===== src/rtl/shift_pkg.sv =====
// Opcode encodings, decoded-op struct and decoder for the shift execute stage.
// ASR decoding exists only when SHIFT_EXEC_ASR_EN is defined.
package shift_pkg;

   localparam int TAG_W = 5;

   localparam logic [2:0] OP_SHL = 3'b000;
   localparam logic [2:0] OP_SHR = 3'b001;
   localparam logic [2:0] OP_ROL = 3'b010;
   localparam logic [2:0] OP_ROR = 3'b011;
   localparam logic [2:0] OP_ASR = 3'b100;

   typedef struct packed {
      logic dir_right;
      logic is_rotate;
      logic is_arith;
      logic illegal;
   } dec_t;

   function automatic dec_t decode_op(input logic [2:0] op);
      dec_t d;
      d = '0;
      case (op)
         OP_SHL: d.illegal = 1'b0;
         OP_SHR: d.dir_right = 1'b1;
         OP_ROL: d.is_rotate = 1'b1;
         OP_ROR: begin
            d.dir_right = 1'b1;
            d.is_rotate = 1'b1;
         end
`ifdef SHIFT_EXEC_ASR_EN
         OP_ASR: begin
            d.dir_right = 1'b1;
            d.is_arith  = 1'b1;
         end
`endif
         default: d.illegal = 1'b1;
      endcase
      return d;
   endfunction

endpackage


===== src/rtl/shift_core.sv =====
// Combinational left shift/rotate with a fill bit for vacated positions and a
// carry output holding the last bit pushed past the top of the word.
module shift_core
   import shift_pkg::*;
#(
   parameter int WIDTH = 32,
   parameter int AMT_W = $clog2(WIDTH) + 1
) (
   input  logic [WIDTH-1:0] data_i,
   input  logic [AMT_W-1:0] amt_i,
   input  logic             rotate_i,
   input  logic             fill_i,
   output logic [WIDTH-1:0] result_o,
   output logic             carry_o
);

   localparam int LOG_W = $clog2(WIDTH);

   logic [WIDTH:0]     shlWide;
   logic [2*WIDTH-1:0] rotWide;
   logic [WIDTH-1:0]   fillMask;
   logic [WIDTH-1:0]   rotResult;
   logic [LOG_W-1:0]   rotAmt;

   // Shifts of WIDTH or more leave only fill; the extra top bit of shlWide
   // catches the outgoing bit for amounts 1..WIDTH.
   always_comb begin
      shlWide   = {1'b0, data_i} << amt_i;
      fillMask  = ~({WIDTH{1'b1}} << amt_i);
      rotAmt    = amt_i[LOG_W-1:0];
      rotWide   = {data_i, data_i} << rotAmt;
      rotResult = rotWide[2*WIDTH-1:WIDTH];
      if (rotate_i) begin
         result_o = rotResult;
         carry_o  = (rotAmt != '0) && rotResult[0];
      end else begin
         result_o = shlWide[WIDTH-1:0] | (fill_i ? fillMask : '0);
         if (amt_i == '0)
            carry_o = 1'b0;
         else if (amt_i > AMT_W'(WIDTH))
            carry_o = fill_i;
         else
            carry_o = shlWide[WIDTH];
      end
   end

endmodule


===== src/rtl/shift_exec_stage.sv =====
// Two-stage shift/rotate execute front end with valid/ready on both sides.
// Define SHIFT_EXEC_ASR_EN to enable arithmetic shift right (opcode 100).
module shift_exec_stage
   import shift_pkg::*;
#(
   parameter int WIDTH = 32,
   parameter int AMT_W = $clog2(WIDTH) + 1
) (
   input  logic             clk,
   input  logic             rst,
   input  logic             flush,
   input  logic             in_valid,
   output logic             in_ready,
   input  logic [2:0]       in_op,
   input  logic [WIDTH-1:0] in_data,
   input  logic [AMT_W-1:0] in_amt,
   input  logic [TAG_W-1:0] in_tag,
   output logic             out_valid,
   input  logic             out_ready,
   output logic [WIDTH-1:0] out_data,
   output logic             out_carry,
   output logic             out_zero,
   output logic             out_illegal,
   output logic [TAG_W-1:0] out_tag
);

   logic             s1_valid_q, s1_valid_d;
   dec_t             s1_dec_q, s1_dec_d;
   logic [WIDTH-1:0] s1_data_q, s1_data_d;
   logic [AMT_W-1:0] s1_amt_q, s1_amt_d;
   logic [TAG_W-1:0] s1_tag_q, s1_tag_d;

   logic             s2_valid_q, s2_valid_d;
   logic [WIDTH-1:0] s2_data_q, s2_data_d;
   logic             s2_carry_q, s2_carry_d;
   logic             s2_zero_q, s2_zero_d;
   logic             s2_illegal_q, s2_illegal_d;
   logic [TAG_W-1:0] s2_tag_q, s2_tag_d;

   logic             s2Adv, s1Adv, accept;
   logic [WIDTH-1:0] coreIn, coreOut, shifted, result;
   logic             coreFill, coreCarry, s1Illegal;

   always_comb begin
      s2Adv    = !s2_valid_q || out_ready;
      s1Adv    = s1_valid_q && s2Adv;
      in_ready = !s1_valid_q || s2Adv;
      accept   = in_valid && in_ready;
   end

`ifdef SHIFT_EXEC_ASR_EN
   always_comb begin
      coreFill  = s1_dec_q.is_arith & s1_data_q[WIDTH-1];
      s1Illegal = s1_dec_q.illegal;
   end
`else
   // Without sign-fill hardware an arithmetic op cannot be executed, so it is
   // folded into the illegal flag (the decoder never raises it in this build).
   always_comb begin
      coreFill  = 1'b0;
      s1Illegal = s1_dec_q.illegal | s1_dec_q.is_arith;
   end
`endif

   // Right-direction ops run through the left-only core bit-reversed.
   always_comb begin
      for (int i = 0; i < WIDTH; i++)
         coreIn[i] = s1_dec_q.dir_right ? s1_data_q[WIDTH-1-i] : s1_data_q[i];
   end

   shift_core #(
      .WIDTH (WIDTH),
      .AMT_W (AMT_W)
   ) u_core (
      .data_i   (coreIn),
      .amt_i    (s1_amt_q),
      .rotate_i (s1_dec_q.is_rotate),
      .fill_i   (coreFill),
      .result_o (coreOut),
      .carry_o  (coreCarry)
   );

   always_comb begin
      for (int i = 0; i < WIDTH; i++)
         shifted[i] = s1_dec_q.dir_right ? coreOut[WIDTH-1-i] : coreOut[i];
      result = s1Illegal ? s1_data_q : shifted;
   end

   // Flush wins over both accept and advance; data fields only move on a
   // transfer so stalled stages hold their contents.
   always_comb begin
      s1_valid_d   = s1_valid_q;
      s1_dec_d     = s1_dec_q;
      s1_data_d    = s1_data_q;
      s1_amt_d     = s1_amt_q;
      s1_tag_d     = s1_tag_q;
      s2_valid_d   = s2_valid_q;
      s2_data_d    = s2_data_q;
      s2_carry_d   = s2_carry_q;
      s2_zero_d    = s2_zero_q;
      s2_illegal_d = s2_illegal_q;
      s2_tag_d     = s2_tag_q;

      if (accept) begin
         s1_dec_d  = decode_op(in_op);
         s1_data_d = in_data;
         s1_amt_d  = in_amt;
         s1_tag_d  = in_tag;
      end
      if (flush)       s1_valid_d = 1'b0;
      else if (accept) s1_valid_d = 1'b1;
      else if (s1Adv)  s1_valid_d = 1'b0;

      if (s1Adv) begin
         s2_data_d    = result;
         s2_carry_d   = s1Illegal ? 1'b0 : coreCarry;
         s2_zero_d    = (result == '0);
         s2_illegal_d = s1Illegal;
         s2_tag_d     = s1_tag_q;
      end
      if (flush)      s2_valid_d = 1'b0;
      else if (s1Adv) s2_valid_d = 1'b1;
      else if (s2Adv) s2_valid_d = 1'b0;
   end

   always_ff @(posedge clk or posedge rst) begin
      if (rst) begin
         s1_valid_q   <= 1'b0;
         s1_dec_q     <= '0;
         s1_data_q    <= '0;
         s1_amt_q     <= '0;
         s1_tag_q     <= '0;
         s2_valid_q   <= 1'b0;
         s2_data_q    <= '0;
         s2_carry_q   <= 1'b0;
         s2_zero_q    <= 1'b0;
         s2_illegal_q <= 1'b0;
         s2_tag_q     <= '0;
      end else begin
         s1_valid_q   <= s1_valid_d;
         s1_dec_q     <= s1_dec_d;
         s1_data_q    <= s1_data_d;
         s1_amt_q     <= s1_amt_d;
         s1_tag_q     <= s1_tag_d;
         s2_valid_q   <= s2_valid_d;
         s2_data_q    <= s2_data_d;
         s2_carry_q   <= s2_carry_d;
         s2_zero_q    <= s2_zero_d;
         s2_illegal_q <= s2_illegal_d;
         s2_tag_q     <= s2_tag_d;
      end
   end

   always_comb begin
      out_valid   = s2_valid_q;
      out_data    = s2_data_q;
      out_carry   = s2_carry_q;
      out_zero    = s2_zero_q;
      out_illegal = s2_illegal_q;
      out_tag     = s2_tag_q;
   end

endmodule


===== config.mk =====
export PLATFORM = asap7
export DESIGN_NAME = shift_exec_stage
export DESIGN_NICKNAME = d
export VERILOG_FILES = /design/src/rtl/shift_pkg.sv /design/src/rtl/shift_core.sv /design/src/rtl/shift_exec_stage.sv
export SDC_FILE = /design/constraint.sdc
export NUM_CORES = 1
export LEC_CHECK = 0
export ABC_AREA = 1
export BUFFER_PORTS_ARGS = -buffer_cell BUFx2_ASAP7_75t_R
export CORE_MARGIN = 1
export CORE_UTILIZATION = 62
export CORNER = BC
export CTS_CLUSTER_DIAMETER = 40
export DETAILED_ROUTE_END_ITERATION = 8
export PLACE_DENSITY = 0.91
export SLEW_MARGIN = 5
export SYNTH_ARGS = -nofsm -noshare
export SYNTH_HDL_FRONTEND = slang
export SYNTH_HIERARCHICAL = 1
export SYNTH_MINIMUM_KEEP_SIZE = 0
export SYNTH_SLANG_ARGS = --single-unit

===== constraint.sdc =====
# times in ps, capacitances in fF
create_clock -name clk -period 378 [get_ports clk]
set_input_delay 37.8 -clock clk [delete_from_list [all_inputs] [get_ports clk]]
set_output_delay 37.8 -clock clk [all_outputs]
set_load 0.5 [all_outputs]

===== asap7_excerpts/config.mk =====
# Some lines of asap7/config.mk
# A value set with ?= is a default, which the design's own settings replace.
export DONT_USE_CELLS          = *x1p*_ASAP7* *xp*_ASAP7*
export DONT_USE_CELLS          += SDF* ICG*
export PLACE_DENSITY ?= 0.60
export MIN_ROUTING_LAYER       ?= M2
export MIN_CLK_ROUTING_LAYER   ?= M4
export MAX_ROUTING_LAYER       ?= M7

===== asap7_excerpts/tech.lef =====
# Some lines of asap7/lef/asap7_tech_1x_201209.lef
LAYER M1
  TYPE ROUTING ;
  DIRECTION VERTICAL ;
  PITCH 0.036 ;
  WIDTH 0.018 ;
END M1
LAYER M2
  TYPE ROUTING ;
  DIRECTION HORIZONTAL ;
  WIDTH 0.018 ;
  PITCH 0.045 0.036 ;
END M2
LAYER M3
  TYPE ROUTING ;
  DIRECTION VERTICAL ;
  PITCH 0.036 ;
  WIDTH 0.018 ;
END M3
LAYER M4
  TYPE ROUTING ;
  DIRECTION HORIZONTAL ;
  PITCH 0.048 ;
  WIDTH 0.024 ;
END M4
LAYER M5
  TYPE ROUTING ;
  DIRECTION VERTICAL ;
  PITCH 0.048 ;
  WIDTH 0.024 ;
END M5
LAYER M6
  TYPE ROUTING ;
  DIRECTION HORIZONTAL ;
  PITCH 0.064 ;
  WIDTH 0.032 ;
END M6
LAYER M7
  TYPE ROUTING ;
  DIRECTION VERTICAL ;
  PITCH 0.064 ;
  WIDTH 0.032 ;
  TYPE ROUTING ;
  DIRECTION VERTICAL ;
END M7
# Some lines of asap7/lef/asap7sc7p5t_28_R_1x_220121a.lef
SITE asap7sc7p5t
  CLASS CORE ;
  SIZE 0.054 BY 0.270 ;
END asap7sc7p5t

===== asap7_excerpts/setRC.tcl =====
# Some lines of asap7/setRC.tcl
# Resistance in kohm and capacitance in fF, per um of wire. Final timing uses extracted values instead.
set_layer_rc -layer M2 -resistance 4.62311E-02 -capacitance 1.84542E-01
set_layer_rc -layer M3 -resistance 3.63251E-02 -capacitance 1.53955E-01
set_layer_rc -layer M4 -resistance 2.03083E-02 -capacitance 1.89434E-01
set_layer_rc -layer M5 -resistance 1.93005E-02 -capacitance 1.71593E-01
set_layer_rc -layer M6 -resistance 1.18619E-02 -capacitance 1.76146E-01
set_layer_rc -layer M7 -resistance 1.25311E-02 -capacitance 1.47030E-01
set_wire_rc -signal -resistance 3.23151E-02 -capacitance 1.73323E-01
set_wire_rc -clock -resistance 5.13971E-02 -capacitance 1.44549E-01

===== asap7_excerpts/cells.lib =====
/* An excerpt, not the whole library; the values are those that the flow read. It holds, for a
   selection of cell families, the type with the most total area after synthesis of run 1. It also
   covers part of the worst setup path after layout of run 1. Delay tables are given for some arcs
   of that path, cut to the rows and columns near its slews and loads. Where several tables fit an
   arc's edges, the slowest sets its delay; tables that set no delay on this path are left out.
   Further tables are examples, with their first few index points only. Units and nominal
   conditions, the same in each file, are given once. Everything else is left out. */
/* asap7/lib/NLDM/asap7sc7p5t_AO_RVT_FF_nldm_211120.lib.gz */
library (asap7sc7p5t_AO_RVT_FF_nldm_211120) {
  delay_model : table_lookup;
  capacitive_load_unit (1,ff);
  leakage_power_unit : "1pW";
  time_unit : "1ps";
  voltage_unit : "1V";
  nom_temperature : 0;
  nom_voltage : 0.77;
  operating_conditions (PVT_0P77V_0C) {
    process : 1;
    temperature : 0;
    voltage : 0.77;
  }
  lu_table_template (delay_template_7x7_x1) {
    variable_1 : input_net_transition;
    variable_2 : total_output_net_capacitance;
  }
  cell (AOI22x1_ASAP7_75t_R) {
    area : 0.1458;
    pin (Y) {
      direction : output;
      function : "(!A1 * !B1) + (!A1 * !B2) + (!A2 * !B1) + (!A2 * !B2)";
      max_capacitance : 46.08;
      timing () {
        related_pin : "A2";
        timing_sense : negative_unate;
        timing_type : combinational;
        when : "(A1 * !B1 * B2)";
        cell_fall (delay_template_7x7_x1) {
          index_1 ("10, 20");
          index_2 ("1.44, 2.88");
          values ( \
            "9.22589, 12.2306", \
            "11.55, 15.1824" \
          );
        }
      }
    }
    pin (A1) {
      direction : input;
      capacitance : 1.19891;
    }
    pin (A2) {
      direction : input;
      capacitance : 1.33496;
    }
    pin (B1) {
      direction : input;
      capacitance : 1.10319;
    }
    pin (B2) {
      direction : input;
      capacitance : 1.24856;
    }
  }
}
/* asap7/lib/NLDM/asap7sc7p5t_OA_RVT_FF_nldm_211120.lib.gz */
library (asap7sc7p5t_OA_RVT_FF_nldm_211120) {
  lu_table_template (delay_template_7x7_x1) {
    variable_1 : input_net_transition;
    variable_2 : total_output_net_capacitance;
  }
  cell (OAI21x1_ASAP7_75t_R) {
    area : 0.11664;
    leakage_power () {
      value : 91.5746;
    }
    pin (Y) {
      direction : output;
      function : "(!A1 * !A2) + (!B)";
      max_capacitance : 46.08;
      timing () {
        related_pin : "A1";
        timing_sense : negative_unate;
        timing_type : combinational;
        cell_rise (delay_template_7x7_x1) {
          index_1 ("20, 40, 80");
          index_2 ("0.72, 1.44, 2.88");
          values ( \
            "11.6419, 13.9745, 17.9575", \
            "15.0582, 18.0923, 23.2044", \
            "19.9028, 23.8258, 30.5066" \
          );
        }
      }
    }
    pin (A1) {
      direction : input;
      capacitance : 1.23921;
    }
    pin (A2) {
      direction : input;
      capacitance : 1.07892;
    }
    pin (B) {
      direction : input;
      capacitance : 1.37889;
    }
  }
}
/* asap7/lib/NLDM/asap7sc7p5t_SIMPLE_RVT_FF_nldm_211120.lib.gz */
library (asap7sc7p5t_SIMPLE_RVT_FF_nldm_250407) {
  lu_table_template (delay_template_7x7) {
    variable_1 : input_net_transition;
    variable_2 : total_output_net_capacitance;
  }
  cell (AND2x2_ASAP7_75t_R) {
    area : 0.08748;
    pin (Y) {
      direction : output;
      function : "(A * B)";
      max_capacitance : 92.16;
      timing () {
        related_pin : "A";
        timing_sense : positive_unate;
        timing_type : combinational;
        cell_fall (delay_template_7x7) {
          index_1 ("20, 40, 80");
          index_2 ("1.44, 2.88, 5.76");
          values ( \
            "19.8157, 22.0731, 25.917", \
            "25.0816, 27.4386, 31.3662", \
            "32.54, 35.0937, 39.1746" \
          );
        }
      }
    }
    pin (A) {
      direction : input;
      capacitance : 0.565527;
    }
    pin (B) {
      direction : input;
      capacitance : 0.577011;
    }
  }
  cell (NAND2x1_ASAP7_75t_R) {
    area : 0.08748;
    pin (Y) {
      direction : output;
      function : "(!A) + (!B)";
      max_capacitance : 46.08;
      timing () {
        related_pin : "A";
        timing_sense : negative_unate;
        timing_type : combinational;
        cell_rise (delay_template_7x7) {
          index_1 ("10, 20");
          index_2 ("1.44, 2.88");
          values ( \
            "11.4082, 15.3268", \
            "14.6909, 18.764" \
          );
        }
      }
    }
    pin (A) {
      direction : input;
      capacitance : 1.07898;
    }
    pin (B) {
      direction : input;
      capacitance : 1.08055;
    }
  }
  cell (NOR2x1_ASAP7_75t_R) {
    area : 0.08748;
    cell_leakage_power : 45.8729;
    leakage_power () {
      value : 45.8729;
    }
    pin (Y) {
      direction : output;
      function : "(!A * !B)";
      max_capacitance : 46.08;
      timing () {
        related_pin : "A";
        timing_sense : negative_unate;
        timing_type : combinational;
        cell_fall (delay_template_7x7) {
          index_1 ("20, 40");
          index_2 ("0.72, 1.44, 2.88");
          values ( \
            "10.7685, 13.0528, 16.8839", \
            "13.8616, 16.8677, 21.8466" \
          );
        }
      }
    }
    pin (A) {
      direction : input;
      capacitance : 1.08944;
    }
    pin (B) {
      direction : input;
      capacitance : 1.10419;
    }
  }
}
/* asap7/lib/NLDM/asap7sc7p5t_SEQ_RVT_FF_nldm_220123.lib */
library (asap7sc7p5t_SEQ_RVT_FF_nldm_220123) {
  lu_table_template (delay_template_7x7) {
    variable_1 : input_net_transition;
    variable_2 : total_output_net_capacitance;
  }
  power_lut_template (passive_power_template_7x1) {
    variable_1 : input_transition_time;
  }
  cell (DFFASRHQNx1_ASAP7_75t_R) {
    area : 0.37908;
    leakage_power () {
      value : 190.671;
    }
    pin (QN) {
      direction : output;
      function : "IQN";
      max_capacitance : 46.08;
      timing () {
        related_pin : "CLK";
        timing_sense : non_unate;
        timing_type : rising_edge;
        cell_fall (delay_template_7x7) {
          index_1 ("20, 40, 80");
          index_2 ("2.88, 5.76");
          values ( \
            "51.0991, 60.73", \
            "55.2367, 64.8754", \
            "60.7485, 70.3828" \
          );
        }
      }
    }
    pin (CLK) {
      direction : input;
      capacitance : 0.503152;
      internal_power () {
        when : "(!D * !RESETN * !SETN * !QN)";
        rise_power (passive_power_template_7x1) {
          index_1 ("5, 10");
          values ( \
            "0.3345, 0.32966" \
          );
        }
      }
    }
    pin (D) {
      direction : input;
      capacitance : 0.623429;
    }
    pin (RESETN) {
      direction : input;
      capacitance : 0.802909;
    }
    pin (SETN) {
      direction : input;
      capacitance : 1.16446;
    }
    ff (IQN,IQNN) {
      clear : "!SETN";
      clocked_on : "CLK";
      next_state : "!D";
      preset : "!RESETN";
    }
  }
}

* Cells and area after synthesis of run 1, for the excerpt's cell types
** Cells by type
- DFFASRHQNx1 :: number 88, total area 33.359 µm²
- OAI21x1 :: number 190, total area 22.162 µm²
- NOR2x1 :: number 222, total area 19.421 µm²
- NAND2x1 :: number 152, total area 13.297 µm²
- AND2x2 :: number 18, total area 1.575 µm²
- AOI22x1 :: number 2, total area 0.292 µm²
- other types (30) :: number 664, total area 63.263 µm²
- total :: number 1336, total area 153.367 µm²

* Cell delays on the worst setup path of the routed design of run 1
Loads are pin plus wire capacitance. Wire resistance can move a delay away from a plain table lookup.
** Launch
- Path kind :: register to register
- Launch clock arrival :: 49.2 ps
** Arcs
- DFFASRHQNx1 :: arc CLK -> QN, edge in and out rise -> fall, input wire delay 0.0 ps, input transition 22.9 ps, output load 3.26 fF, cell delay 52.8 ps, output arrival 102.0 ps
- INVx2 :: arc A -> Y, edge in and out fall -> rise, input wire delay 0.3 ps, input transition 29.4 ps, output load 3.32 fF, cell delay 13.7 ps, output arrival 116.0 ps
- BUFx6f :: arc A -> Y, edge in and out rise -> rise, input wire delay 0.2 ps, input transition 17.2 ps, output load 64.09 fF, cell delay 25.8 ps, output arrival 142.0 ps
- NOR2x1 :: arc B -> Y, edge in and out rise -> fall, input wire delay 42.3 ps, input transition 144.3 ps, output load 8.65 fF, cell delay 56.1 ps, output arrival 240.4 ps
- AND2x2 :: arc A -> Y, edge in and out fall -> fall, input wire delay 1.8 ps, input transition 78.0 ps, output load 0.70 fF, cell delay 30.9 ps, output arrival 273.1 ps
- INVx1 :: arc A -> Y, edge in and out fall -> rise, input wire delay 0.0 ps, input transition 8.0 ps, output load 2.20 fF, cell delay 10.0 ps, output arrival 283.1 ps
- AOI22x1 :: arc A2 -> Y, edge in and out rise -> fall, input wire delay 0.2 ps, input transition 15.6 ps, output load 1.50 fF, cell delay 10.6 ps, output arrival 294.0 ps
- OAI21x1 :: arc B -> Y, edge in and out fall -> rise, input wire delay 0.2 ps, input transition 21.5 ps, output load 1.21 fF, cell delay 8.9 ps, output arrival 303.0 ps
- NOR2x1 :: arc B -> Y, edge in and out rise -> fall, input wire delay 0.1 ps, input transition 22.9 ps, output load 1.33 fF, cell delay 11.4 ps, output arrival 314.6 ps
- NOR2x1 :: arc B -> Y, edge in and out fall -> rise, input wire delay 0.1 ps, input transition 12.7 ps, output load 3.05 fF, cell delay 14.3 ps, output arrival 329.0 ps
- NOR2x1 :: arc A -> Y, edge in and out rise -> fall, input wire delay 0.6 ps, input transition 22.4 ps, output load 1.27 fF, cell delay 12.9 ps, output arrival 342.5 ps
- OAI21x1 :: arc A1 -> Y, edge in and out fall -> rise, input wire delay 0.1 ps, input transition 23.8 ps, output load 2.51 fF, cell delay 17.7 ps, output arrival 360.3 ps
- NOR2x1 :: arc A -> Y, edge in and out rise -> fall, input wire delay 0.4 ps, input transition 23.3 ps, output load 1.52 fF, cell delay 13.9 ps, output arrival 374.5 ps
- NAND2x1 :: arc B -> Y, edge in and out fall -> rise, input wire delay 0.2 ps, input transition 15.2 ps, output load 1.22 fF, cell delay 10.7 ps, output arrival 385.4 ps
- NOR2x1 :: arc B -> Y, edge in and out rise -> fall, input wire delay 0.1 ps, input transition 13.4 ps, output load 1.16 fF, cell delay 9.0 ps, output arrival 394.5 ps
- NAND2x1 :: arc A -> Y, edge in and out fall -> rise, input wire delay 0.1 ps, input transition 11.7 ps, output load 1.57 fF, cell delay 12.3 ps, output arrival 406.8 ps
- OAI21x1 :: arc A1 -> Y, edge in and out rise -> fall, input wire delay 0.3 ps, input transition 15.2 ps, output load 0.79 fF, cell delay 7.2 ps, output arrival 414.3 ps
** End of the path
- Arrival time :: 414.4 ps
- Required time :: 421.8 ps
- Setup slack :: 7.4 ps

==> results of run 1 <==
cell usage in the layout, fill, tap and decap left out, types with 26 or more instances in the layout:
cell type and n:
OA21x2 29, NOR2x1 221, AOI21x1 136, DFFASRHQNx1 88, INVx1 127, NAND2x1 152
BUFx2 137, BUFx3 26, TIEHIx1 88, OAI21x1 190, NAND3x1 32, AO21x1 160
registers in the layout, summed over array words and instances (netlist names), 3 cells and up:
register,cells
s1_data_q,32
out_data,32
s1_amt_q,6
s1_dec_q,3
s1_tag_q,5
out_tag,5
layout make-up:
type	count	area (µm²)
tap	114	3.32
clock buffer	10	0.991
clock inverter	6	1.05
timing repair buffer	172	14.1
fill	1091	73.5
multi-input combinational	1015	104
tie	93	4.07
inverter	143	6.69
sequential	88	33.4
stage by stage:
| step | hold WS, ps | cell area (µm²) |
|---|---|---|
| finish | 2.21 | 168 |
| global route | 0.214 | 168 |
| CTS | 0.127 | 167 |
| detailed placement | 39.8 | 162 |
| global placement | 39.2 | 162 |
| floorplan | 38.0 | 157 |
what timing repair did:
item | in CTS | in global routing
setup buffers | 0 | 2
hold buffers | 40 | 4
setup endpoints to repair | 0 | 1
hold endpoints to repair | 40 | 4
gates resized for setup | 0 | 0
worst paths after layout:
kind	slack (ps)	depth (start not counted)	start	to
worst max-delay path	7	16	s1_amt_q[1]$_DFFE_PP0P_	out_zero$_DFFE_PP0P_
max in group asynchronous	268	3	rst	out_data[15]$_DFFE_PP0P_
min in group asynchronous	25	2	rst	s1_tag_q[4]$_DFFE_PP0P_
worst min-delay path	2	2	in_data[5]	s1_data_q[5]$_DFFE_PP0P_
worst min register to register	39	1	out_illegal$_DFFE_PP0P_	out_illegal$_DFFE_PP0P_
worst max register to register	7	16	s1_amt_q[1]$_DFFE_PP0P_	out_zero$_DFFE_PP0P_
cells by family (layout without fill, tap and decap cells):
logic type | count (synthesis) | in the layout | synth area share [%]
AOI/OAI and AO/OA | 525 | 525 | 36.8
and+or+nand+nor | 490 | 490 | 31.0
buffers and inverters | 231 | 331 | 10.4
DFF | 88 | 88 | 21.8
other | 2 | 93 | 0.0570
power by group:
part	switching, mW	internal (mW)	total, mW
logic	0.644	0.367	1.01
clock network	0.137	0.0742	0.212
registers	0.0488	0.347	0.396
per-layer routing:
metal / vias up / wire length, µm / global-route usage [%]
M1: 4661 / - / -
M4: 107 / 653 / 5.08
M7: - / 0 / 0
M2: 6740 / 1180 / 34.0
M5: 0 / 118 / 3.06
M3: 1250 / 1970 / 30.0
M6: 0 / 0 / 0
==> flow_metrics.tcl, run 1 <==
set metrics [dict create \
    status "finished clean" \
    place_ws_ps 31.3 \
    max_freq_mhz 2700 \
    period_needed_ps 371 \
    ys_top_cells_by_count "NOR2x1, OAI21x1, AO21x1" \
    finalWorstSetupSlack_ps 7.43 \
    synthesis.area_um2 153 \
    gp_congestion 0.644 \
    cp_slowest_cell "NOR2x1" \
    clk_pin_slew_worst_paths_ps 23 \
    clk_path_buf_depth 2 \
    dp_cells 1578 \
    htree_levels 3 \
    drive_gt1_share_pct 18.6 \
    relSlewSlack_pct 49.2 \
    ys_dominant_reg_cell "DFFASRHQNx1" \
    drc 0 \
    coreArea_um2 241 \
    p_leak_nw 87.0 \
    die-width_um 17.7 \
    required_ps 422 \
    fin_util_pct 69.5 \
    core.rowCount 57 \
    cts_tree "done" \
    hp-class "in -> reg" \
    yosysWarnings 33 \
    clock_latency_ps 50 \
    fin_skew_ps 4.25 \
    critPathBufInv 3 \
    synth_top_area_share_pct 21.8 \
    fin_crit_sh_pct 98.0 \
    cp-end-kind "flip-flop" \
    ir_drop_uv 4680 \
    syn_to_final_growth_pct 9.25 \
    syn_avg_cell_area_um2 0.115 \
    timing.final.hold_violations 0 \
    yosys-top-cells-area "DFFASRHQNx1, OAI21x1, NOR2x1, AOI21x1, AO21x1" \
    grt_pass1_wl_mm 6.01 \
    hpwl_mm 3.00 \
    io_buffers 92 \
    synth_cell_types 36 \
    final_cells 1641 \
    dieHeight_um 17.7 \
    drv_slew 0 \
    arrival_ps 414 \
    first_pass_iters 4 \
    setup_viol 0 \
    ys_seq_area_share_pct 21.8 \
    synth_cells 1336 \
    critPathKind "reg -> reg" \
    crit_fanout 51 \
    clkSinkCount 88 \
    synth_most_common_cell "NOR2x1" \
    power_density_mw_per_mm2 9660 \
    n_antenna_cell 0 \
    cp_top_family "simple AND/OR/NAND/NOR gates" \
    grt_overflow 0 \
    die_area_um2 314 \
    synth.largest_area_cell "DFFASRHQNx1" \
    synth-seq-cells 88 \
    power_mw 1.62 \
    pin_count 93 \
    start_util_pct 63.6 \
    drv_cap 0 \
    cts_buffers 9 \
    vias 12800 \
    grt_max_degree 60 \
    cpPeakStageDelay_ps 56 \
    finalSetupTns_ps 0 \
    worstSetupStartpointType "flip-flop" \
    path_cells "INVx2, BUFx6f, NOR2x1, AND2x2, INVx1, AOI22x1, OAI21x1, NOR2x1, NOR2x1, NOR2x1, OAI21x1, NOR2x1, NAND2x1, NOR2x1, NAND2x1, OAI21x1" \
    crit_top_cell "NOR2x1" \
    grt_pass1_vias 11300 \
    routedWlPerCell_um 2.39 \
    drt_wl_total_mm 3.92 \
    track_usage_pct 14.8 \
    cts_root_buf "BUFx4" \
    async_reset_ff_share_pct 100 \
    viasPerCell 7.77 \
    drtAntennaViolNets 0 \
    tightest_slew_ps 163 \
    nets 1573 \
    drt_iter0_drc 517 \
]
Power figures use the tool's default switching activity.
==> inputs of run 2 (changes only) <==
--- a/config.mk
+++ b/config.mk
@@ -8,11 +8,11 @@
 export ABC_AREA = 1
 export BUFFER_PORTS_ARGS = -buffer_cell BUFx2_ASAP7_75t_R
 export CORE_MARGIN = 1
-export CORE_UTILIZATION = 62
+export CORE_UTILIZATION = 56
 export CORNER = BC
 export CTS_CLUSTER_DIAMETER = 40
 export DETAILED_ROUTE_END_ITERATION = 8
-export PLACE_DENSITY = 0.91
+export PLACE_DENSITY = 0.87
 export SLEW_MARGIN = 5
 export SYNTH_ARGS = -nofsm -noshare
 export SYNTH_HDL_FRONTEND = slang
==> constraint.sdc (replaced) <==
# times in ps, capacitances in fF
create_clock -name clk -period 340 [get_ports clk]
set_input_delay 34 -clock clk [delete_from_list [all_inputs] [get_ports clk]]
set_output_delay 34 -clock clk [all_outputs]
set_load 0.5 [all_outputs]
==> flow_metrics.tcl, run 2 (synthesized netlist as in run 1, its figures left out) <==
set metrics [dict create \
    finalSetupTns_ps 0 \
    crit_start "s1_dec_q[3]$_DFFE_PP0P_" \
    fin_crit_sh_pct 98.6 \
    ir_drop_uv 5550 \
    die_area_um2 344 \
    gp_congestion 0.659 \
    worstSetupStartpointType "flip-flop" \
    core.rowCount 60 \
    cts_root_buf "BUFx4" \
    nets 1598 \
    period_needed_ps 335 \
    viasPerCell 7.62 \
    crit_fanout 4 \
    n_antenna_cell 0 \
    max_freq_mhz 2980 \
    drc 0 \
    routedWlPerCell_um 2.32 \
    final_cell_mix "NOR2x1, OAI21x1, NAND2x1" \
    die-width_um 18.5 \
    place_ws_ps 5.59 \
    r2r-start "s1_dec_q[3]$_DFFE_PP0P_" \
    grt_overflow 0 \
    drt_wl_total_mm 3.87 \
    cts_tree "done" \
    start_util_pct 57.5 \
    seqPwrFrac_pct 24.2 \
    io_buffers 92 \
    power.switching_mw 0.926 \
    dr_wl_m3_mm 1.94 \
    first_pass_iters 4 \
    grt_pass1_vias 11300 \
    dieHeight_um 18.5 \
    clock_latency_ps 51 \
    p_sw_share_pct 51.2 \
    path_cells "BUFx3, BUFx3, NOR2x1, AO21x1, NAND2x1, AOI21x1, OAI21x1, AOI21x1, INVx1, NAND3x1, NAND2x1, NOR2x1, OAI21x1, OAI21x1, NOR2x1, NAND3x1, NOR2x1, NAND2x1, OAI21x1" \
    arrival_ps 373 \
    power_density_mw_per_mm2 10600 \
    clk_pin_slew_worst_paths_ps 24 \
    finalWorstSetupSlack_ps 4.78 \
    timing.final.hold_violations 0 \
    clkSinkCount 88 \
    tightest_slew_ps 214 \
    hpwl_mm 3.02 \
    wl_m4_um 616 \
    fin_skew_ps 4.59 \
    p_leak_nw 89.0 \
    syn_to_final_growth_pct 10.9 \
    cts_buffers 9 \
    required_ps 378 \
    grt_max_degree 54 \
    drtAntennaViolNets 0 \
    drt-m2-wl_mm 1.20 \
    power_mw 1.81 \
    setup_viol 0 \
    htree_levels 3 \
    grt_pass1_wl_mm 5.90 \
    hp-class "in -> reg" \
    hp-start "in_data[0]" \
    track_usage_pct 13.5 \
    drive_gt1_share_pct 20.9 \
    layout_commonest_cell "NOR2x1" \
    relSlewSlack_pct 33.2 \
    critPathKind "reg -> reg" \
    power_frac_comb_pct 62.7 \
    p_int_mw 0.883 \
    drv_slew 0 \
    status "finished clean" \
    coreArea_um2 267 \
    drv_cap 0 \
    cp_slowest_cell "DFFASRHQNx1" \
    vias 12700 \
    cp-end-kind "flip-flop" \
    drt_iter0_drc 317 \
    pin_count 93 \
    cpPeakStageDelay_ps 54 \
    p_clk_share_pct 13.1 \
    clk_path_buf_depth 2 \
]
run 2: metal layers:
layer / global-route usage (%) / vias up / part of all wire [%]
M7: 0.115 / - / 0.077
M6: 0.0180 / 3 / 0.15
M4: 4.86 / 111 / 16
M5: 2.63 / 7 / 2.8
M1: - / 4711 / -
M3: 27.5 / 1110 / 50
M2: 30.5 / 6804 / 31
run 2: area by class of cell:
class,instances,area [µm²]
Fill cell,1281,96.8
Timing Repair Buffer,197,16.2
Clock buffer,10,0.991
Multi-Input combinational cell,1015,104
Clock inverter,6,1.04
Sequential cell,88,33.4
Tie cell,93,4.07
Inverter,143,6.75
Tap cell,120,3.50
run 2: final timing paths:
| kind | end | slack (ps) | depth (start not counted) |
|---|---|---|---|
| hold reg to reg | out_illegal$_DFFE_PP0P_ | 40 | 1 |
| setup reg to reg | out_zero$_DFFE_PP0P_ | 5 | 19 |
| setup / recovery | out_zero$_DFFE_PP0P_ | 5 | 19 |
| max in group asynchronous | s1_data_q[15]$_DFFE_PP0P_ | 259 | 3 |
| min in group asynchronous | out_tag[2]$_DFFE_PP0P_ | 5 | 2 |
| hold / removal | s1_data_q[0]$_DFFE_PP0P_ | 4 | 3 |
run 2: power groups by stage:
stage | clock [mW] | combinational (mW) | sequential (mW)
after floorplan | 0 | 0.952 | 0.440
after global placement | 0 | 1.08 | 0.445
after detailed placement | 0 | 1.09 | 0.446
after CTS | 0.234 | 1.10 | 0.437
after global routing | 0.246 | 1.17 | 0.441
final | 0.237 | 1.13 | 0.438
run 2: timing repair:
item | CTS | global route
hold endpoints to repair | 48 | 0
endpoints found under the setup margin | 0 | 1
resized for setup | 0 | 20
hold buffers | 49 | 0
setup buffers | 0 | 8
run 2: metrics by stage:
step / cells / hold slack, ps / utilization [%] / cell area (µm²)
finish: 1672 / 4.33 / 63.7 / 170
global route: 1672 / 3.35 / 63.7 / 170
CTS: 1663 / 4.38 / 63.3 / 169
detailed placement: 1598 / 40.5 / 61.2 / 163
global placement: 1598 / 39.5 / 61.2 / 163
floorplan: 1427 / 35.9 / - / 157
run 2: critical path, delay by kind of cell (launching register included):
kind,cells,cell delay [ps]
AOI/OAI and AO/OA,7,105
buffers and inverters,3,56
DFF,1,53
and+or+nand+nor,9,105
